--- src/rtl/lsu_mem_access_if.sv ---
// Request/response and data-memory bus signals of the LSU memory-access stage.
// slave = the stage itself, master = issue stage plus memory side.
interface lsu_mem_access_if;
    logic        start;
    logic        read_mem;
    logic        write_mem;
    logic [5:0]  ex_type;
    logic [31:0] addr;
    logic [31:0] write_data;
    logic [4:0]  rd_in;
    logic        mem_done;
    logic        fault;
    logic [4:0]  rd_wb;
    logic [32:0] load_data;
    logic        bus_req;
    logic        bus_we;
    logic [31:0] bus_addr;
    logic [31:0] bus_wdata;
    logic [3:0]  bus_wstrb;
    logic        bus_ack;
    logic [31:0] bus_rdata;

    modport slave (
        input  start, read_mem, write_mem, ex_type, addr, write_data, rd_in,
        input  bus_ack, bus_rdata,
        output mem_done, fault, rd_wb, load_data,
        output bus_req, bus_we, bus_addr, bus_wdata, bus_wstrb
    );

    modport master (
        output start, read_mem, write_mem, ex_type, addr, write_data, rd_in,
        output bus_ack, bus_rdata,
        input  mem_done, fault, rd_wb, load_data,
        input  bus_req, bus_we, bus_addr, bus_wdata, bus_wstrb
    );
endinterface

--- src/rtl/lsu_mem_access.sv ---
// LSU memory-access stage: alignment check, one req/ack bus transaction, load extend.
// Optional bus_ack watchdog enabled by defining LSU_TIMEOUT_EN.
module lsu_mem_access #(
    parameter int TIMEOUT_CYCLES = 255
) (
    input  logic            clk,
    input  logic            rst_n,
    lsu_mem_access_if.slave io
);
    localparam logic [1:0] S_IDLE = 2'd0;
    localparam logic [1:0] S_REQ  = 2'd1;
    localparam logic [1:0] S_DONE = 2'd2;

    localparam logic [5:0] EX_LB  = 6'd21;
    localparam logic [5:0] EX_LH  = 6'd22;
    localparam logic [5:0] EX_LW  = 6'd23;
    localparam logic [5:0] EX_LBU = 6'd24;
    localparam logic [5:0] EX_LHU = 6'd25;
    localparam logic [5:0] EX_SB  = 6'd26;
    localparam logic [5:0] EX_SH  = 6'd27;
    localparam logic [5:0] EX_SW  = 6'd28;

    logic [1:0]  r_state;
    logic [5:0]  r_ex;
    logic [1:0]  r_alo;
    logic [4:0]  r_rd;
    logic        r_is_read;
    logic        r_mem_done;
    logic        r_fault;
    logic [4:0]  r_rd_wb;
    logic [32:0] r_load_data;
    logic        r_bus_req;
    logic        r_bus_we;
    logic [31:0] r_bus_addr;
    logic [31:0] r_bus_wdata;
    logic [3:0]  r_bus_wstrb;

    logic        w_accept;
    logic        w_misaligned;
    logic [31:0] w_wdata;
    logic [3:0]  w_wstrb;
    logic [7:0]  w_byte;
    logic [15:0] w_half;
    logic [31:0] w_ext;
    logic        w_timeout;

    assign w_accept = io.start && (io.read_mem || io.write_mem);

    always_comb begin
        w_misaligned = 1'b0;
        w_wdata      = io.write_data;
        w_wstrb      = 4'b1111;
        case (io.ex_type)
            EX_LH, EX_LHU, EX_SH: w_misaligned = io.addr[0];
            EX_LW, EX_SW:         w_misaligned = |io.addr[1:0];
            default:              w_misaligned = 1'b0;
        endcase
        case (io.ex_type)
            EX_SB: begin
                w_wdata = {4{io.write_data[7:0]}};
                w_wstrb = 4'b0001 << io.addr[1:0];
            end
            EX_SH: begin
                w_wdata = {2{io.write_data[15:0]}};
                w_wstrb = io.addr[1] ? 4'b1100 : 4'b0011;
            end
            default: begin
                w_wdata = io.write_data;
                w_wstrb = 4'b1111;
            end
        endcase
    end

    // Lane selection uses the latched low address bits, not the live input.
    always_comb begin
        w_byte = 8'(io.bus_rdata >> {r_alo, 3'b000});
        w_half = r_alo[1] ? io.bus_rdata[31:16] : io.bus_rdata[15:0];
        case (r_ex)
            EX_LB:   w_ext = {{24{w_byte[7]}}, w_byte};
            EX_LH:   w_ext = {{16{w_half[15]}}, w_half};
            EX_LBU:  w_ext = {24'd0, w_byte};
            EX_LHU:  w_ext = {16'd0, w_half};
            default: w_ext = io.bus_rdata;
        endcase
    end

`ifdef LSU_TIMEOUT_EN
    logic [31:0] r_to_cnt;

    assign w_timeout = (r_to_cnt == 32'(TIMEOUT_CYCLES - 1));

    always_ff @(posedge clk or negedge rst_n) begin
        if (!rst_n) begin
            r_to_cnt <= '0;
        end else if (r_state != S_REQ) begin
            r_to_cnt <= '0;
        end else begin
            r_to_cnt <= r_to_cnt + 32'd1;
        end
    end
`else
    assign w_timeout = 1'b0;
`endif

    always_ff @(posedge clk or negedge rst_n) begin
        if (!rst_n) begin
            r_state     <= S_IDLE;
            r_ex        <= '0;
            r_alo       <= '0;
            r_rd        <= '0;
            r_is_read   <= 1'b0;
            r_mem_done  <= 1'b0;
            r_fault     <= 1'b0;
            r_rd_wb     <= '0;
            r_load_data <= '0;
            r_bus_req   <= 1'b0;
            r_bus_we    <= 1'b0;
            r_bus_addr  <= '0;
            r_bus_wdata <= '0;
            r_bus_wstrb <= '0;
        end else begin
            case (r_state)
                S_IDLE: begin
                    if (w_accept) begin
                        r_ex            <= io.ex_type;
                        r_alo           <= io.addr[1:0];
                        r_rd            <= io.rd_in;
                        r_is_read       <= io.read_mem;
                        r_load_data[32] <= 1'b0;
                        if (w_misaligned) begin
                            r_state    <= S_DONE;
                            r_mem_done <= 1'b1;
                            r_fault    <= 1'b1;
                            r_rd_wb    <= '0;
                        end else begin
                            r_state     <= S_REQ;
                            r_bus_req   <= 1'b1;
                            r_bus_we    <= ~io.read_mem;
                            r_bus_addr  <= {io.addr[31:2], 2'b00};
                            r_bus_wdata <= w_wdata;
                            r_bus_wstrb <= w_wstrb;
                        end
                    end
                end
                S_REQ: begin
                    // An ack coinciding with the watchdog limit still completes normally.
                    if (io.bus_ack) begin
                        r_state    <= S_DONE;
                        r_bus_req  <= 1'b0;
                        r_mem_done <= 1'b1;
                        r_fault    <= 1'b0;
                        if (r_is_read) begin
                            r_load_data <= {1'b1, w_ext};
                            r_rd_wb     <= r_rd;
                        end
                    end else if (w_timeout) begin
                        r_state    <= S_DONE;
                        r_bus_req  <= 1'b0;
                        r_mem_done <= 1'b1;
                        r_fault    <= 1'b1;
                    end
                end
                S_DONE: begin
                    r_state    <= S_IDLE;
                    r_mem_done <= 1'b0;
                    r_fault    <= 1'b0;
                    r_rd_wb    <= '0;
                end
                default: r_state <= S_IDLE;
            endcase
        end
    end

    assign io.mem_done  = r_mem_done;
    assign io.fault     = r_fault;
    assign io.rd_wb     = r_rd_wb;
    assign io.load_data = r_load_data;
    assign io.bus_req   = r_bus_req;
    assign io.bus_we    = r_bus_we;
    assign io.bus_addr  = r_bus_addr;
    assign io.bus_wdata = r_bus_wdata;
    assign io.bus_wstrb = r_bus_wstrb;
endmodule

--- src/flat_wrapper.sv ---
// flat-port wrapper written by rule: the top's interface ports become plain ports
module lsu_mem_access_flat 
#(
    parameter int TIMEOUT_CYCLES = 255
)
  (clk, rst_n, io_start, io_read_mem, io_write_mem, io_ex_type, io_addr, io_write_data, io_rd_in, io_bus_ack, io_bus_rdata, io_mem_done, io_fault, io_rd_wb, io_load_data, io_bus_req, io_bus_we, io_bus_addr, io_bus_wdata, io_bus_wstrb);
  lsu_mem_access_if io_i ();
  input  logic clk;
  input  logic rst_n;
  input wire logic [$bits(io_i.start)-1:0] io_start;
  input wire logic [$bits(io_i.read_mem)-1:0] io_read_mem;
  input wire logic [$bits(io_i.write_mem)-1:0] io_write_mem;
  input wire logic [$bits(io_i.ex_type)-1:0] io_ex_type;
  input wire logic [$bits(io_i.addr)-1:0] io_addr;
  input wire logic [$bits(io_i.write_data)-1:0] io_write_data;
  input wire logic [$bits(io_i.rd_in)-1:0] io_rd_in;
  input wire logic [$bits(io_i.bus_ack)-1:0] io_bus_ack;
  input wire logic [$bits(io_i.bus_rdata)-1:0] io_bus_rdata;
  output wire logic [$bits(io_i.mem_done)-1:0] io_mem_done;
  output wire logic [$bits(io_i.fault)-1:0] io_fault;
  output wire logic [$bits(io_i.rd_wb)-1:0] io_rd_wb;
  output wire logic [$bits(io_i.load_data)-1:0] io_load_data;
  output wire logic [$bits(io_i.bus_req)-1:0] io_bus_req;
  output wire logic [$bits(io_i.bus_we)-1:0] io_bus_we;
  output wire logic [$bits(io_i.bus_addr)-1:0] io_bus_addr;
  output wire logic [$bits(io_i.bus_wdata)-1:0] io_bus_wdata;
  output wire logic [$bits(io_i.bus_wstrb)-1:0] io_bus_wstrb;
  assign io_i.start = io_start;
  assign io_i.read_mem = io_read_mem;
  assign io_i.write_mem = io_write_mem;
  assign io_i.ex_type = io_ex_type;
  assign io_i.addr = io_addr;
  assign io_i.write_data = io_write_data;
  assign io_i.rd_in = io_rd_in;
  assign io_i.bus_ack = io_bus_ack;
  assign io_i.bus_rdata = io_bus_rdata;
  assign io_mem_done = io_i.mem_done;
  assign io_fault = io_i.fault;
  assign io_rd_wb = io_i.rd_wb;
  assign io_load_data = io_i.load_data;
  assign io_bus_req = io_i.bus_req;
  assign io_bus_we = io_i.bus_we;
  assign io_bus_addr = io_i.bus_addr;
  assign io_bus_wdata = io_i.bus_wdata;
  assign io_bus_wstrb = io_i.bus_wstrb;
  lsu_mem_access #(.TIMEOUT_CYCLES(TIMEOUT_CYCLES)) u_core (.clk(clk), .rst_n(rst_n), .io(io_i));
endmodule
--- config.mk ---
export PLATFORM = ihp-sg13g2
export DESIGN_NAME = lsu_mem_access_flat
export DESIGN_NICKNAME = d
export VERILOG_FILES = /design/src/rtl/lsu_mem_access_if.sv /design/src/rtl/lsu_mem_access.sv /design/src/flat_wrapper.sv
export SDC_FILE = /design/constraint.sdc
export NUM_CORES = 1
export LEC_CHECK = 0
export BUFFER_PORTS_ARGS = -buffer_cell sg13g2_buf_2
export CAP_MARGIN = 20
export CORE_MARGIN = 22
export CORE_UTILIZATION = 38
export DETAILED_ROUTE_END_ITERATION = 10
export MAX_ROUTING_LAYER = Metal4
export SLEW_MARGIN = 10
export SYNTH_ARGS = -nofsm -noshare
export SYNTH_HDL_FRONTEND = slang
export SYNTH_SLANG_ARGS = --single-unit
export TNS_END_PERCENT = 30
--- constraint.sdc ---
create_clock -name clk -period 2.3 [get_ports clk]
set_input_delay 0.23 -clock clk [delete_from_list [all_inputs] [get_ports clk]]
set_output_delay 0.23 -clock clk [all_outputs]
set_load 0.01 [all_outputs]
==> summary.md <==
| Metric | Value |
|---|---|
| Total global routing track utilization | 10.50% |
| Slew headroom | 84.11% |
| Ratio of cells with drive above 1 in the final layout | 35.13% |
| Number of max-fanout violations in the final report | 1 |
| Number of different library cells in the post-synthesis netlist | 32 |
| Total number of vias | 4677 |
| Violated checks | max-fanout violations |
| Multiplexer share of the synthesized area | 17.61% |
| Hold Path Class | in2reg |
| Detail-routed net length per standard cell | 31.96 um |
| Post-Syn Area | 0.01062 mm2 |
| TritonCTS clock tree | built |
| CP Data Arrival Time | 1.81 ns |
| Number of antenna violations at the first check in global routing | 0 |
| Most instantiated cells after synthesis | dfrbpq_1 (124), mux2_1 (101), inv_1 (41) |
| Initial standard-cell utilization of the core | 38.24% |
| Final hold vios | 0 |
| Later-pin clock latency in the skew report | 0.36 ns |
| Layout overhead on the synthesized area | 32.71% |
| Unrepaired setup endpoints after global routing | no |
| Layout Nets | 911 |
| Total number of clock tree sinks | 124 |
| Worst setup path class | reg2reg |
| Chip Height | 211.2 um |
| Kind of cell adding the most delay to the critical path | buffers and inverters |
| Number of slew-limit violations in the final report | 0 |
| Tapcells inserted | 0 |
| Most frequent cell after synthesis | dfrbpq_1 |
| Slowest cell on the critical path | buf_1 |
| Largest family of logic cells by synthesized area | multiplexers |
| Simple-gate portion of the synthesized area | 7.704% |
| Maximum clock frequency | 636.6 MHz |
| Setup Fix Bufs, Post-CTS | 0 |
| Post-synthesis compound-gate area fraction | 10.53% |
| Total number of H-tree levels | 5 |
| Leakage component of the power | 0.9719 uW |
| Hold_buf cts | 0 |
| Die W | 211.2 um |
| Sum of overflow across all layers after global routing | 0 |
| Core region area | 0.02778 mm2 |
| Number of gates given a new drive strength after cts | 0 |
| Final setup violation count | 0 |
| Floorplan row count | 44 |
| Via count of the first global-routing pass | 5280 |
| First DRT Iteration DRCs | 225 |
| Fraction of synthesized cell area taken by the top area cell type | 57.19% |
| Maximum number of pins on one net before global-route repair | 17 |
| Total detailed-routing wirelength | 25570 um |
| Main area contributors after synthesis | dfrbpq_1 (57%), mux2_1 (17%), a22oi_1 (3.7%) |
| Clk Tree Root Cell | buf_8 |
| Outcome | finished, violations left |
| Period utilisation layout | 68.30% |
| Stage delay of the slowest cell on the critical path | 0.25 ns |
| Total power per unit cell area | 642.3 mW/mm2 |
| Antenna diode instance count | 0 |
| Vias/cell | 5.846 |
| Layout Skew | 0.004025 ns |
| Critical Path Fanout Max | 8 |
| Cell type with the largest total area after synthesis | dfrbpq_1 |
| Fill cells | 1512 |
| Full die area | 0.04461 mm2 |
| Post-detail-place hpwl | 20720 um |
| Seq cells post-synth | 124 |
| Global placer's final weighted congestion | 0.7765 |
| 1st-pass router iterations | 4 |
| Setup TNS | 0 ns |
| Slack of the worst reg-to-reg path | 0.73 ns |
| Count of boundary I/O pins | 223 |
| Worst Setup Start Kind | flop |
| Clock transition at the registers of the reported paths | 0.02 ns |
| Max clock buf depth | 3 |
| Detail Route Antenna Nets | 0 |
| Peak supply drop | 10100 uV |
| Hold Worst Slack | 0.04447 ns |
| Slew at the pin closest to its max-slew limit | 0.3983 ns |
| Remaining DRCs | 0 |
| Worst setup EP type | flop |
| First-pass GRT wire length | 37580 um |
| Ys Warns | 1 |
| Number of clock buffers inserted by TritonCTS | 49 |
| Primary flip-flop cell chosen by synthesis mapping | dfrbpq_1 |
| Portion of the post-synthesis area used by sequential elements | 57.19% |
| Crit path cell chain | nor3_1 -> inv_1 -> nor3_1 -> buf_8 -> buf_1 -> buf_1 -> mux2_1 |
| Xor-xnor portion of the synthesized cell area | 0.1367% |
| CP bufs+invs | 4 |
| Mean post-synth cell area | 21.04 um2 |
| Number of instances in the synthesized netlist | 505 |
| Number of buffer cells added on primary ports | 220 |
| Time the final worst path needs with I/O delays and setup | 1.571 ns |
| Power Total | 9054 uW |
| WP data required | 2.54 ns |
| Number of max-cap violations | 0 |
==> state kept, by name, summed over array words and instances, names as in the netlist <==
register             cells
u_core.io.bus_addr      30
u_core.io.bus_we         1
u_core.io.fault          1
u_core.io.mem_done       1
u_core.io.load_data     33
u_core.io.bus_wstrb      4
u_core.io.bus_wdata     32
u_core.io.rd_wb          5
u_core.io.bus_req        1
u_core.r_rd              5
u_core.r_alo             2
u_core.r_ex              6
u_core.r_is_read         1
u_core.r_state           2
==> layout make-up <==
class                   count  area (um2)  share of cell area (%)
flip-flops and latches    124        6075                   43.09
multi-input cells         302        3823                   27.12
repair buffers            278        2437                   17.28
clock buffers              49        1504                   10.67
inverters                  41       223.2                   1.583
clock inverters             4       21.77                  0.1544
tie cells                   2       14.52                  0.1030
==> final timing paths <==
kind                                                     start                                   to  depth (start not counted)
max                              u_core.r_state[1]$_DFFE_PN0P_    u_core.io.bus_addr[7]$_DFFE_PN0P_                          7
min                                           io_bus_rdata[21]  u_core.io.load_data[21]$_DFFE_PN0P_                          3
max reg2reg                      u_core.r_state[1]$_DFFE_PN0P_    u_core.io.bus_addr[7]$_DFFE_PN0P_                          7
min reg2reg                u_core.io.load_data[21]$_DFFE_PN0P_  u_core.io.load_data[21]$_DFFE_PN0P_                          2
max in group asynchronous                                rst_n   u_core.io.bus_wstrb[1]$_DFFE_PN0P_                          4
min in group asynchronous                                rst_n  u_core.io.bus_wdata[19]$_DFFE_PN0P_                          1
==> cells in the final DEF, fill, tap and decap left out, drive strengths merged <==
| cell type | Yosys | final |
|---|---|---|
| buf | 37 | 327 |
| dfrbpq | 124 | 124 |
| mux2 | 101 | 101 |
| inv | 41 | 45 |
| a22oi | 36 | 36 |
| nand2 | 29 | 29 |
| o21ai | 28 | 28 |
| a21oi | 28 | 28 |
| nor2b | 19 | 19 |
| nor2 | 13 | 13 |
| a221oi | 9 | 9 |
| and2 | 7 | 7 |
| a21o | 7 | 7 |
| nor3 | 6 | 6 |
| nand2b | 5 | 5 |
| nand3 | 3 | 3 |
| nor4 | 3 | 3 |
| nand3b | 2 | 2 |
| or2 | 2 | 2 |
| tielo | 1 | 2 |
| xor2 | 1 | 1 |
| or3 | 1 | 1 |
| mux4 | 1 | 1 |
| nand4 | 1 | 1 |
==> metrics by stage <==
step | worst slack [ns] | util (%) | cell area (um2) | std cells
final | 0.7292 | 50.74 | 14100 | 800
after global routing | 0.5876 | 50.74 | 14100 | 800
after CTS | 0.7237 | 50.74 | 14100 | 800
after detailed placement | 0.5623 | 45.25 | 12570 | 747
after global placement | 0.5872 | 45.25 | 12570 | 747
after floorplan | 1.062 | - | 10630 | 506
==> worst reg2reg max path, stage by stage, from the launching register on <==
cell and delay [ns]:
dfrbpq_1 0.24, nor3_1 0.18, inv_1 0.08, nor3_1 0.17, buf_8 0.13, buf_1 0.20
buf_1 0.25, mux2_1 0.21
==> kinds of logic after synthesis <==
family                    after synthesis
other                                   1
buffers and inverters                  78
and+or+nand+nor                        91
xor gates and xnor gates                1
muxes                                 102
DFF                                   124
AOI/OAI and AO/OA                     108
==> layer usage <==
layer / wire [um] / track usage (%) / vias up
Metal3: 12830 / 13.48 / 58
Metal4: 249 / 0 / 0
Metal2: 12480 / 17.11 / 2165
Metal5: 0 / - / -
Metal1: - / - / 2454
==> report_power, final <==
group / switching [uW] / internal (uW)
Combinational: 855 / 969
Clock: 800 / 2060
Sequential: 334 / 4030
Total: 1990 / 7060
(Power assumes the default switching activity.)
